### config.mk
export PLATFORM = asap7
export DESIGN_NAME = calc_btn_cond
export DESIGN_NICKNAME = d
export VERILOG_FILES = /design/src/rtl/calc_btn_cond.sv
export SDC_FILE = /design/constraint.sdc
export NUM_CORES = 1
export LEC_CHECK = 0
export ABC_AREA = 1
export BUFFER_PORTS_ARGS = -buffer_cell BUFx2_ASAP7_75t_R
export CAP_MARGIN = 20
export CORE_MARGIN = 1
export CORE_UTILIZATION = 30
export CORNER = TC
export CTS_CLUSTER_SIZE = 8
export DETAILED_ROUTE_END_ITERATION = 6
export GPL_TIMING_DRIVEN = 0
export PLACE_DENSITY = 0.49
export RECOVER_POWER = 50
export SETUP_SLACK_MARGIN = 5.0
export SKIP_LAST_GASP = 1
export SYNTH_ARGS = -nofsm -noshare
export SYNTH_HDL_FRONTEND = slang
export SYNTH_SLANG_ARGS = --single-unit
export TNS_END_PERCENT = 5
### constraint.sdc
# times in ps, capacitances in fF
create_clock -name clk -period 260 [get_ports clk]
set_input_delay 52 -clock clk [delete_from_list [all_inputs] [get_ports clk]]
set_output_delay 52 -clock clk [all_outputs]
set_load 0.5 [all_outputs]
### src/rtl/calc_btn_cond.sv
`default_nettype none
// ============================================================================
// Module   : calc_btn_cond
// Brief    : Basys3 push-button conditioner: 2-FF sync + debounce FSM per
//            button, plus a one-cycle execute pulse on each debounced btnd press.
// Revision : 1.0 - initial release
// ============================================================================
module calc_btn_cond #(
  parameter int DEBOUNCE_CYCLES = 1_000_000,
  parameter int CNT_W           = 20
) (
  input  logic clk,
  input  logic rst,
  input  logic btnc_raw,
  input  logic btnl_raw,
  input  logic btnr_raw,
  input  logic btnd_raw,
  output logic btnc,
  output logic btnl,
  output logic btnr,
  output logic btnd_db,
  output logic exec_pulse
);

  typedef enum logic [1:0] {
    ST_LOW  = 2'd0,
    ST_RISE = 2'd1,
    ST_HIGH = 2'd2,
    ST_FALL = 2'd3
  } state_t;

  localparam logic [CNT_W-1:0] CNT_LAST = CNT_W'(DEBOUNCE_CYCLES - 1);
  localparam logic [CNT_W-1:0] CNT_ONE  = CNT_W'(1);

  // Bit order shared by all vectors: [3]=c, [2]=l, [1]=r, [0]=d.
  logic [3:0] raw;
  logic [3:0] sync1;
  logic [3:0] sync2;
  logic [3:0] db;
  logic [3:0] db_nx;
  logic       exec_q;

  assign raw = {btnc_raw, btnl_raw, btnr_raw, btnd_raw};

  always_ff @(posedge clk) begin
    if (rst) begin
      sync1 <= '0;
      sync2 <= '0;
    end else begin
      sync1 <= raw;
      sync2 <= sync1;
    end
  end

  for (genvar i = 0; i < 4; i++) begin : g_btn
    state_t           state;
    state_t           state_nx;
    logic [CNT_W-1:0] cnt;
    logic [CNT_W-1:0] cnt_nx;
    logic             out_q;

    always_ff @(posedge clk) begin
      if (rst) begin
        state <= ST_LOW;
        cnt   <= '0;
        out_q <= 1'b0;
      end else begin
        state <= state_nx;
        cnt   <= cnt_nx;
        out_q <= db_nx[i];
      end
    end

    always_comb begin
      state_nx = state;
      cnt_nx   = '0;
      case (state)
        ST_LOW: begin
          if (sync2[i]) begin
            state_nx = ST_RISE;
            cnt_nx   = CNT_ONE;
          end
        end
        ST_RISE: begin
          if (!sync2[i]) begin
            state_nx = ST_LOW;
          end else if (cnt == CNT_LAST) begin
            state_nx = ST_HIGH;
          end else begin
            cnt_nx = cnt + CNT_ONE;
          end
        end
        ST_HIGH: begin
          if (!sync2[i]) begin
            state_nx = ST_FALL;
            cnt_nx   = CNT_ONE;
          end
        end
        ST_FALL: begin
          if (sync2[i]) begin
            state_nx = ST_HIGH;
          end else if (cnt == CNT_LAST) begin
            state_nx = ST_LOW;
          end else begin
            cnt_nx = cnt + CNT_ONE;
          end
        end
        default: state_nx = ST_LOW;
      endcase
    end

    // Output registered from the next state so it moves on the same edge as the FSM.
    assign db_nx[i] = (state_nx == ST_HIGH) || (state_nx == ST_FALL);
    assign db[i]    = out_q;
  end

  always_ff @(posedge clk) begin
    if (rst) begin
      exec_q <= 1'b0;
    end else begin
      exec_q <= db_nx[0] & ~db[0];
    end
  end

  assign btnc       = db[3];
  assign btnl       = db[2];
  assign btnr       = db[1];
  assign btnd_db    = db[0];
  assign exec_pulse = exec_q;

endmodule
`default_nettype wire
# Word-level counts from Yosys, hierarchy flattened
# Cells that the tools add are included.
# Widths: inputs -> output; s select.
[totals] register_bits=101 in_bits=6 out_inout_bits=5 word_cells=105
[classes] n_addsub=4 eq_ne=24 muxes=52 bitwise=2 reduce_logical=8
[op_table] cell="$pmux 20 s4" n=4
[op_table] cell="$mux 20" n=12
[op_table] cell="$add 20x1->20 const B" n=4
[op_table] cell="$eq 20x20->1 const B" n=4
[op_table] cell="$mux 2" n=24
[op_table] cell="$eq 2x2->1 const B" n=16
[op_table] cell="$pmux 2 s4" n=4
[op_table] cell="$eq 2x1->1 const B" n=4
[op_table] cell="$logic_not 2->1" n=4
[op_table] cell="$mux 1" n=8
[op_table] cell="$logic_or 1x1->1" n=4
[op_table] cell="$and 1x1->1" n=1
[op_table] cell="$not 1->1" n=1

# Logic depth before layout (Yosys ltp)
# Gate-level depths: netlist (run 1).
[depth] word_depth=7 ltp_mapped=9 mapped_depth_nobuf=9

# Worst setup path after synthesis (run 1)
# Ideal clock, no wire load.
[synth_timing] path_type="reg-to-reg" from="reg g_btn[0].cnt[9]" to="reg g_btn[0].cnt[11]" setup_ps=20.2 arrival_time_ps=244.1 required_time_ps=239.8 slack_ps=-4.3 stages_incl_launch_ff=9 path_buffers=1 period_less_slack_ps=264.3 cell_sequence="DFFHQNx1 > INVx3 > NAND2x2 > NOR2x2 > NAND2x2 > NOR2x2 > AOI21x1 > BUFx6f > AND3x2"
[synth_via] elab_chain_cells=4 elab_cells_between_ends=6 cone_classes="1 x add/sub; 1 x eq/ne; 4 x mux"
[synth_lines] item="start: declaration" line_no="58" text="logic [CNT_W-1:0] cnt;"
[synth_lines] item="start signal: assignment" line_no="69" text="cnt <= cnt_nx;"
[synth_lines] item="$add 20x1->20 / $eq 20x20->1 (equally long branches)"
[synth_lines] item="$mux 20 (*)" line_no="87, 102"
[synth_lines] item="$mux 20, on equally long branches" line_no="100, 85"
[synth_lines] item="$pmux 20 s4 (*)" line_no="77" text="case (state)"
# Mark *: on every way between the ends. The rest lies on a longest branch, timed or not.
# A chain may end at the register's enable or synchronous reset.

# Worst setup path in the final report (run 1)
[layout_timing] from="reg g_btn[2].cnt[0]" to="reg g_btn[2].cnt[17]"
[layout_via] elab_chain_cells=4 elab_cells_between_ends=6 cone_classes="1 x add/sub; 1 x eq/ne; 4 x mux"
[layout_lines] item="start: declaration" line_no="58"
[layout_lines] item="start signal: assignment" line_no="69"
[layout_lines] item="$add 20x1->20 / $eq 20x20->1 (equally long branches)"
[layout_lines] item="$mux 20 (*)" line_no="87, 102"
[layout_lines] item="$mux 20, on equally long branches" line_no="100, 85"
[layout_lines] item="$pmux 20 s4 (*)" line_no="77"
# Marked as above.

==> flow_summary.ini, run 1 <==
[worst_hold_path]
hold_class = in2reg
hold-path-cell-count = 2

[critical_path]
cp_cell_sequence = NOR3x2, NAND2x2, INVx2, NAND2x2, NOR2x2, BUFx2, BUFx3, NAND3x1, AOI21x1
setup.worst_path.start_class = flip-flop
timing.critical_path.required_ps = 324
critPathMaxFanout = 5
path_class = reg2reg
critical_path.slowest_cell = DFFHQNx2
setup.worst_path.end_class = flip-flop
arrival_time_reported_for_the_critical_path_endpoint_ps = 323
cpMostUsedCell = NAND2x2
slowest_delay_ps = 73
reg2reg_depth = 9

[logic_synthesis]
synth_seq_area_share_pct = 37.5
synth.ff_latch_count = 97
distinct_cells_synth = 31
netlist_area_um2 = 75.4
ys_warn_count = 1
avgSynthCellArea_um2 = 0.131
netlist_instances = 574
syn-num-nets = 580

[layout]
final_net_count = 662
finalNonFillerCells = 776
area_delta_synth_final_pct = 15.7
post_route_cells_drive_above_1_share_pct = 33.3
insertedDiodeCount = 0
layout.filler_cells = 1203
stdcell_area_um2 = 87.3
layout_common_cells = DFFHQNx1 (96), INVx1 (77), NOR2x1 (73)
mostFrequentLayoutCell = DFFHQNx1

[power]
ir_worst_vdd_v = 0.00320
pwr_cell_area_nw_per_um2 = 8720
power_uw = 761
leakagePower_uw = 0.0826

[die]
die_area_um2 = 319
ios = 11
floorplan.core_area_um2 = 248
std_cell_rows = 58
initial_utilization_pct = 30.4
dieHeight_um = 17.9
die_width_um = 17.9

[sta]
setup_slack_ps = 1.42
finalHoldWorstSlack_ps = 4.06
worst-slew-pin-transition_ps = 56.2
period_needed_ps = 259
period_share_pct = 99.5
clock_skew_ps = 5.52
relSlewSlack_pct = 82.4
final-max-slew-violation-count = 0
fmax_ghz = 3.87
setup_viol = 0
rsz0062_at_grt = true
hold_viol = 0

[clock_network]
clk-insertion-delay-late_ps = 67
cts_tree = done
cts.path.max_buffers = 2
cts-buffers-inserted = 9
path_clk_slew_ps = 30
clock_tree.root_cell = BUFx4
htree_num_levels = 3
clock_sink_count = 97

[grt]
globalRoute.busiestLayer = M2
grt_util_m4_pct = 1.28
track_usage_pct = 4.24
grt_pass1_vias = 4182
globalRoute.totalOverflow = 0
grt_first_pass_wirelength_um = 1820
use_m2_pct = 9.78
grt_max_degree = 16
groute.layer.m3.usage_pct = 8.48

[placed_design]
dp_cells = 700
port_buffers = 10
placement.cell_area_um2 = 79.6
gpl.final_weighted_congestion = 0.512
placement.setup.worst_slack_ps = -35.0
place.detailed.hpwl_um = 807

[detailed_routing]
drt-initial-drc-count = 65
routed_via_density = 5.68
route.antenna.remaining_nets = 0
dr.pass1.iters = 3
detailroute.via_count = 4408
routedWlPerCell_um = 1.40
totalWireLength_um = 1090
remaining_drc_errors = 0

[status]
run_status = completed

[job]
max-cap-violations = 0
[power breakdown]
part	switching (uW)	total (uW)	internal, uW
Clock	152	306	154
Sequential	2.09	442	440
Combinational	6.48	13.0	6.51
[state kept, by name, summed over array words and instances, names as in the netlist]
register,count
sync2,4
exec_pulse,1
g_btn.state,8
g_btn.cnt,80
sync1,4
[through the flow]
stage,util [%],TNS (ps)
finish,35.2,0
global route,35.2,-155
CTS,33.2,-438
detailed placement,32.1,-1051
global placement,32.1,-966
floorplan,-,-13.1
[worst max-delay path: cells and delay by family (launching register included)]
family | cells | cell delay, ps
AO/OA/AOI/OAI | 1 | 13
buffers and inverters | 3 | 67
flip-flops | 1 | 73
AND/OR/NAND/NOR | 5 | 102
[what timing repair did]
action                                 4_1_cts  5_1_grt
setup buffers                                2       54
cloned                                       0        1
pin swaps                                    1       17
gates resized for setup                      0       10
setup endpoints to repair                   55       57
hold buffers                                 3        1
endpoints found under the hold margin        3        1
[layer usage]
layer | routed length [um] | vias to the layer above
M7 | 0 | -
M2 | 493 | 2372
M3 | 537 | 64
M4 | 36 | 14
M5 | 17 | 0
M6 | 0 | 0
M1 | - | 1958
[cells by family (layout without fill, tap and decap cells)]
| group | after synthesis | after routing | share of synthesized area (%) |
|---|---|---|---|
| xor gates and xnor gates | 26 | 26 | 5.53 |
| DFF | 97 | 97 | 37.5 |
| AOI/OAI and AO/OA | 66 | 66 | 9.68 |
| and+or+nand+nor | 288 | 288 | 40.3 |
| buffers and inverters | 97 | 183 | 7.00 |
[cell type report]
cell class | instances | area [um2] | share of cell area [%]
buffer | 7 | 1.18 | 1.35
clock buffer | 13 | 1.98 | 2.27
clock inverter | 2 | 0.175 | 0.200
inverter | 90 | 4.20 | 4.81
multi-input combinational | 380 | 42.0 | 48.1
sequential | 97 | 28.3 | 32.4
tap | 116 | 3.38 | 3.88
timing repair buffer | 71 | 6.05 | 6.93
[worst paths after layout]
check                             start                          end  slack (ps)
max          g_btn[2].cnt[0]$_SDFF_PP0_  g_btn[2].cnt[17]$_SDFF_PP0_           1
min                                 rst          sync2[2]$_SDFF_PP0_           4
max reg2reg  g_btn[2].cnt[0]$_SDFF_PP0_  g_btn[2].cnt[17]$_SDFF_PP0_           1
min reg2reg         sync1[2]$_SDFF_PP0_          sync2[2]$_SDFF_PP0_          49
[cell usage after synthesis]
cell      count  area share (%)
AND2x2       37             4.3
AND4x1       13             1.8
INVx2        11            0.85
OR2x2         3            0.35
NAND2x1      58             6.7
NOR3x1        9             1.9
NOR3x2        2            0.77
XNOR2x2       4            0.85
NAND2x2      13             2.5
AND3x4        5             1.4
OA21x2        7            0.95
NOR2x1       73             8.5
OR3x1         9             1.0
NAND3x2       2            0.77
BUFx6f        4            0.77
AO21x1       12             1.4
AND3x2        2            0.27
OR4x1         2            0.27
NAND3x1      18             3.8
BUFx12f       1            0.35
NOR2x2       14             2.7
BUFx3         2            0.23
INVx1        74             4.3
AND3x1       28             3.2
OAI21x1      24             3.7
INVx3         4            0.39
AOI21x1      22             3.4
INVx4         1            0.12
AOI211x1      1            0.23
XOR2x2       22             4.7
DFFHQNx1     97              38
No activity file was read; power rests on OpenSTA's default activity.
==> run 2, diff against run 1 <==
--- a/config.mk
+++ b/config.mk
@@ -9,14 +9,14 @@
 export BUFFER_PORTS_ARGS = -buffer_cell BUFx2_ASAP7_75t_R
 export CAP_MARGIN = 20
 export CORE_MARGIN = 1
-export CORE_UTILIZATION = 30
+export CORE_UTILIZATION = 29
 export CORNER = TC
 export CTS_CLUSTER_SIZE = 8
 export DETAILED_ROUTE_END_ITERATION = 6
 export GPL_TIMING_DRIVEN = 0
-export PLACE_DENSITY = 0.49
+export PLACE_DENSITY = 0.46
 export RECOVER_POWER = 50
-export SETUP_SLACK_MARGIN = 5.0
+export SETUP_SLACK_MARGIN = 10.0
 export SKIP_LAST_GASP = 1
 export SYNTH_ARGS = -nofsm -noshare
 export SYNTH_HDL_FRONTEND = slang
==> constraint.sdc (replaced) <==
# times in ps, capacitances in fF
create_clock -name clk -period 300 [get_ports clk]
set_input_delay 60 -clock clk [delete_from_list [all_inputs] [get_ports clk]]
set_output_delay 60 -clock clk [all_outputs]
set_load 0.5 [all_outputs]
==> run 2 against run 1 <==
  * Via count shrank 7.2%
  * Worst hold slack gained 5.5 ps
  * Clock power down 13%
  * Largest cell class unchanged
  * Register-to-register slack improved by 15 ps
  * Core utilization down 3.4 points
==> flow_summary.ini, run 2 (synthesis gave the netlist of run 1 again) <==
[grt]
track_usage_pct = 4.31
globalRoute.totalOverflow = 0
grt_max_degree = 15
grt_pass1_vias = 4134
grt_first_pass_wirelength_um = 1840

[clock_network]
clock_sink_count = 97
path_clk_slew_ps = 29
cts_tree = done
clock_tree.root_cell = BUFx4
htree_num_levels = 3
clk-insertion-delay-late_ps = 67
cts-buffers-inserted = 9
cts.path.max_buffers = 2

[detailed_routing]
dr_wl_m4_um = 43
detailroute.via_count = 4089
route.antenna.remaining_nets = 0
wirelength_m2_um = 483
routedWlPerCell_um = 1.49
drt-initial-drc-count = 61
dr.pass1.iters = 3
totalWireLength_um = 1070
wl_m3_um = 519
routed_via_density = 5.69
top_layer = M5
remaining_drc_errors = 0

[layout]
layout_common_cells = DFFHQNx1 (96), INVx1 (77), NOR2x1 (75)
post_route_cells_drive_above_1_share_pct = 26.1
fin_util_pct = 31.9
mostFrequentLayoutCell = DFFHQNx1
layout.filler_cells = 1180
stdcell_area_um2 = 81.6
multi_input_area_um2 = 41.7
largest_register_ff_count = 80
largestRegisters = g_btn.cnt (80), g_btn.state (8)
insertedDiodeCount = 0
finalNonFillerCells = 719
register_with_the_most_flip_flops = g_btn.cnt
final_net_count = 605
area_delta_synth_final_pct = 8.25
seq_area_um2 = 28.3

[die]
die_width_um = 18.1
std_cell_rows = 59
die_area_um2 = 329
initial_utilization_pct = 29.4
ios = 11
dieHeight_um = 18.1
floorplan.core_area_um2 = 256

[power]
ir_worst_vdd_v = 0.00235
power_uw = 660
pwr_cell_area_nw_per_um2 = 8080
comb_power_share_pct = 1.4
p_int_uw = 527
swShare_pct = 20.2
leakagePower_uw = 0.0697
net-switching-power_uw = 133
power_frac_clock_pct = 40.4
seq_power_share_pct = 58.2

[critical_path]
timing.critical_path.required_ps = 354
arrival_time_reported_for_the_critical_path_endpoint_ps = 338
setup.worst_path.start_class = flip-flop
slowest_delay_ps = 73
path_class = reg2reg
critPathMaxFanout = 10
cp_cell_sequence = NOR2x2, NAND3x2, NOR3x1, AO21x1, BUFx2, BUFx6f, AOI21x1
critical_path.slowest_cell = DFFHQNx1
setup.worst_path.end_class = flip-flop

[job]
max-cap-violations = 0

[placed_design]
placement.cell_area_um2 = 79.6
placement.setup.worst_slack_ps = -2.45
port_buffers = 10
place.detailed.hpwl_um = 818
gpl.final_weighted_congestion = 0.532
dp_cells = 702

[sta]
hold_viol = 0
rsz0062_at_grt = true
fmax_ghz = 3.52
clock_skew_ps = 4.92
setup_viol = 0
worst-slew-pin-transition_ps = 57.3
relSlewSlack_pct = 82.1
setup_slack_ps = 16.0
final-max-slew-violation-count = 0
period_share_pct = 94.7
period_needed_ps = 284

[worst_hold_path]
hold_class = in2reg

[status]
run_status = completed
## run 2: cell count changes in the layout (fill, tap and decap cells not counted), sizes merged
cell  change
BUF      -57
INV       -2
## run 2: layout make-up
type                            instances  share of cell area, %
Inverter                               90                   5.13
Sequential cell                        97                   34.7
Timing Repair Buffer                   14                   1.30
Buffer                                  7                  0.982
Tap cell                              118                   4.21
Multi-Input combinational cell        380                   51.1
Clock buffer                           13                   2.59
## run 2: power groups by stage
stage | logic [uW] | registers (uW) | clock network, uW
6_report | 9.45 | 384 | 267
5_1_grt | 10.1 | 384 | 285
4_1_cts | 10.2 | 384 | 275
3_5_place_dp | 10.1 | 400 | 0
3_3_place_gp | 10.1 | 400 | 0
2_1_floorplan | 7.72 | 400 | 0
## run 2: layer usage
metal / global-route usage (%) / vias up
M7: 0 / -
M6: 0 / 0
M5: 1.03 / 0
M4: 1.73 / 12
M3: 8.40 / 62
M2: 9.92 / 2172
M1: - / 1843
## run 2: worst paths after layout
kind,cells after the start,to,start,slack [ps]
max,7,g_btn[3].cnt[11]$_SDFF_PP0_,g_btn[3].cnt[0]$_SDFF_PP0_,16
min reg2reg,1,sync2[1]$_SDFF_PP0_,sync1[1]$_SDFF_PP0_,44
min,2,sync1[2]$_SDFF_PP0_,btnl_raw,10
max reg2reg,7,g_btn[3].cnt[11]$_SDFF_PP0_,g_btn[3].cnt[0]$_SDFF_PP0_,16
## run 2: timing repair
| action | CTS | global route |
|---|---|---|
| gates resized for setup | 0 | 1 |
| setup endpoints to repair | 0 | 15 |
| hold buffers | 0 | 0 |
| setup buffers | 0 | 4 |
| endpoints found under the hold margin | 0 | 0 |
## run 2: critical path: cells and delay by family, from the launching register on
| kind | cells | cell delay, ps |
|---|---|---|
| flops | 1 | 73 |
| compound gates | 2 | 42 |
| buf+inv | 2 | 70 |
| simple gates | 3 | 80 |
## run 2: metrics by stage
step	setup TNS, ps	hold WS [ps]
4_1_cts	0	5.21
5_1_grt	0	2.37
3_3_place_gp	-0.397	49.3
6_report	0	9.56
3_5_place_dp	-4.63	49.1
2_1_floorplan	0	47.7
==> run 3, diff against run 2 <==
--- a/config.mk
+++ b/config.mk
@@ -8,12 +8,11 @@
 export ABC_AREA = 1
 export BUFFER_PORTS_ARGS = -buffer_cell BUFx2_ASAP7_75t_R
 export CAP_MARGIN = 20
-export CORE_MARGIN = 1
+export CORE_ASPECT_RATIO = 0.5
 export CORE_UTILIZATION = 29
 export CORNER = TC
 export CTS_CLUSTER_SIZE = 8
 export DETAILED_ROUTE_END_ITERATION = 6
-export GPL_TIMING_DRIVEN = 0
 export PLACE_DENSITY = 0.46
 export RECOVER_POWER = 50
 export SETUP_SLACK_MARGIN = 10.0
==> run 3 against run 2 <==
  * Maximum frequency increased by 1.7%
  * Clock power up 22%
  * Final area is essentially flat
  * Setup slack improved by 4.6 ps
  * Final cell count down 4.3%
  * Combinational power rose by 6%
  * First-iteration DRC count up 1.6%
  * Sequential cell count unchanged
  * Via count up 1.0%
  * Total power increased by 9.5%
  * Worst hold slack better by 12 ps
  * Sequential share of layout area about the same
  * Critical path type unchanged
  * Critical endpoint is now g_btn[3].cnt[15]$_SDFF_PP0_
  * Largest cell class unchanged
  * Highest routed layer unchanged
==> flow_summary.ini, run 3 (synthesis gave the netlist of run 1 again) <==
[status]
run_status = completed

[layout]
layout.filler_cells = 1157
largest_register_ff_count = 80
area_delta_synth_final_pct = 8.31
register_with_the_most_flip_flops = g_btn.cnt
largestRegisters = g_btn.cnt (80), g_btn.state (8)
final_net_count = 607
stdcell_area_um2 = 81.7
seq_area_um2 = 28.3
post_route_cells_drive_above_1_share_pct = 26.6
multi_input_area_um2 = 41.8
fin_util_pct = 32.5
finalNonFillerCells = 688
mostFrequentLayoutCell = DFFHQNx1
insertedDiodeCount = 0
layout_common_cells = DFFHQNx1 (97), INVx1 (78), NOR2x1 (74)

[clock_network]
htree_num_levels = 3
clk-insertion-delay-late_ps = 57
clock_tree.root_cell = BUFx8
hold_buffers_post_cts = 0
cts_tree = done
path_clk_slew_ps = 20
postCtsSetupBuffers = 0
cts.path.max_buffers = 2
cts-buffers-inserted = 9
post_cts_resized = 0
clock_sink_count = 97

[detailed_routing]
drt-initial-drc-count = 62
totalWireLength_um = 1030
route.antenna.remaining_nets = 0
routedWlPerCell_um = 1.49
dr.pass1.iters = 2
detailroute.via_count = 4131
routed_via_density = 6.00
remaining_drc_errors = 0

[grt]
use_m2_pct = 9.54
grt_max_degree = 19
grt_pass1_vias = 4137
track_usage_pct = 4.20
globalRoute.busiestLayer = M2
grt_first_pass_wirelength_um = 1810
globalRoute.totalOverflow = 0
groute.layer.m3.usage_pct = 8.17
grt_util_m4_pct = 1.52

[critical_path]
critPathMaxFanout = 18
setup.worst_path.end_class = flip-flop
setup.worst_path.start_class = flip-flop
path_class = reg2reg
arrival_time_reported_for_the_critical_path_endpoint_ps = 320
cp_cell_sequence = NOR2x2, NAND3x2, NOR3x1, AO21x1, BUFx2, AOI21x1
timing.critical_path.required_ps = 341
critical_path.slowest_cell = DFFHQNx1
slowest_delay_ps = 71

[die]
dieHeight_um = 13.4
floorplan.core_area_um2 = 252
ios = 11
die_width_um = 24.8
std_cell_rows = 41
die_area_um2 = 332
initial_utilization_pct = 30.0

[sta]
worst-slew-pin-transition_ps = 122
setup_viol = 0
final-max-slew-violation-count = 0
fmax_ghz = 3.58
tns_ps = 0
hold_viol = 0
relSlewSlack_pct = 61.8
clock_skew_ps = 3.90
rsz0062_at_grt = false
period_share_pct = 93.1
period_needed_ps = 279

[worst_hold_path]
hold_class = in2reg

[placed_design]
placement.cell_area_um2 = 78.8
gpl.final_weighted_congestion = 0.519
dp_cells = 672
place.detailed.hpwl_um = 763
port_buffers = 10

[power]
leakagePower_uw = 0.0708
ir_worst_vdd_v = 0.00353
pwr_cell_area_nw_per_um2 = 8840

[job]
max-cap-violations = 0
## run 3: cell count changes in the layout (fill, tap and decap cells not counted), moves of 2 or more
| cell | previous run | this run |
|---|---|---|
| BUFx4 | 9 | 0 |
| BUFx8 | 0 | 9 |
| BUFx3 | 5 | 11 |
| BUFx2 | 14 | 11 |
| INVx3 | 2 | 4 |
## run 3: worst paths after layout
path                         startpoint                          end  slack (ps)  cells after the start
max reg2reg  g_btn[3].cnt[0]$_SDFF_PP0_  g_btn[3].cnt[15]$_SDFF_PP0_          21                      6
min reg2reg         sync1[1]$_SDFF_PP0_          sync2[1]$_SDFF_PP0_          48                      1
min                            btnc_raw          sync1[3]$_SDFF_PP0_          22                      2
max          g_btn[3].cnt[0]$_SDFF_PP0_  g_btn[3].cnt[15]$_SDFF_PP0_          21                      6
## run 3: power by group
part	switching, uW	total (uW)	internal, uW
Clock	149	327	178
Combinational	5.28	10.0	4.69
Sequential	1.62	385	383
## run 3: through the flow
step                total power [uW]  setup slack, ps  hold slack (ps)
floorplan                        408             35.7             47.7
global placement                 410             24.4             48.6
detailed placement               410             22.5             48.5
CTS                              732             21.4             18.6
global route                     743             10.8             17.7
finish                           722             20.6             21.6
## run 3: final cells by class
type                       instances  share of cell area, %
clock buffer                      11                   3.00
clock inverter                     5                  0.839
inverter                          90                   5.10
multi-input combinational        380                   51.2
sequential                        97                   34.6
tap                               82                   2.93
timing repair buffer              23                   2.34
## run 3: critical path: cells and delay by family (launching register included)
family / cells / cell delay (ps)
AND/OR/NAND/NOR: 3 / 81
AO/OA/AOI/OAI: 2 / 51
buffers and inverters: 1 / 53
flip-flops: 1 / 71
## run 3: layer usage
layer	vias up	wire, um
M1	1850	-
M2	2212	478
M3	47	495
M4	22	30
M5	0	23
M6	0	0
M7	-	0
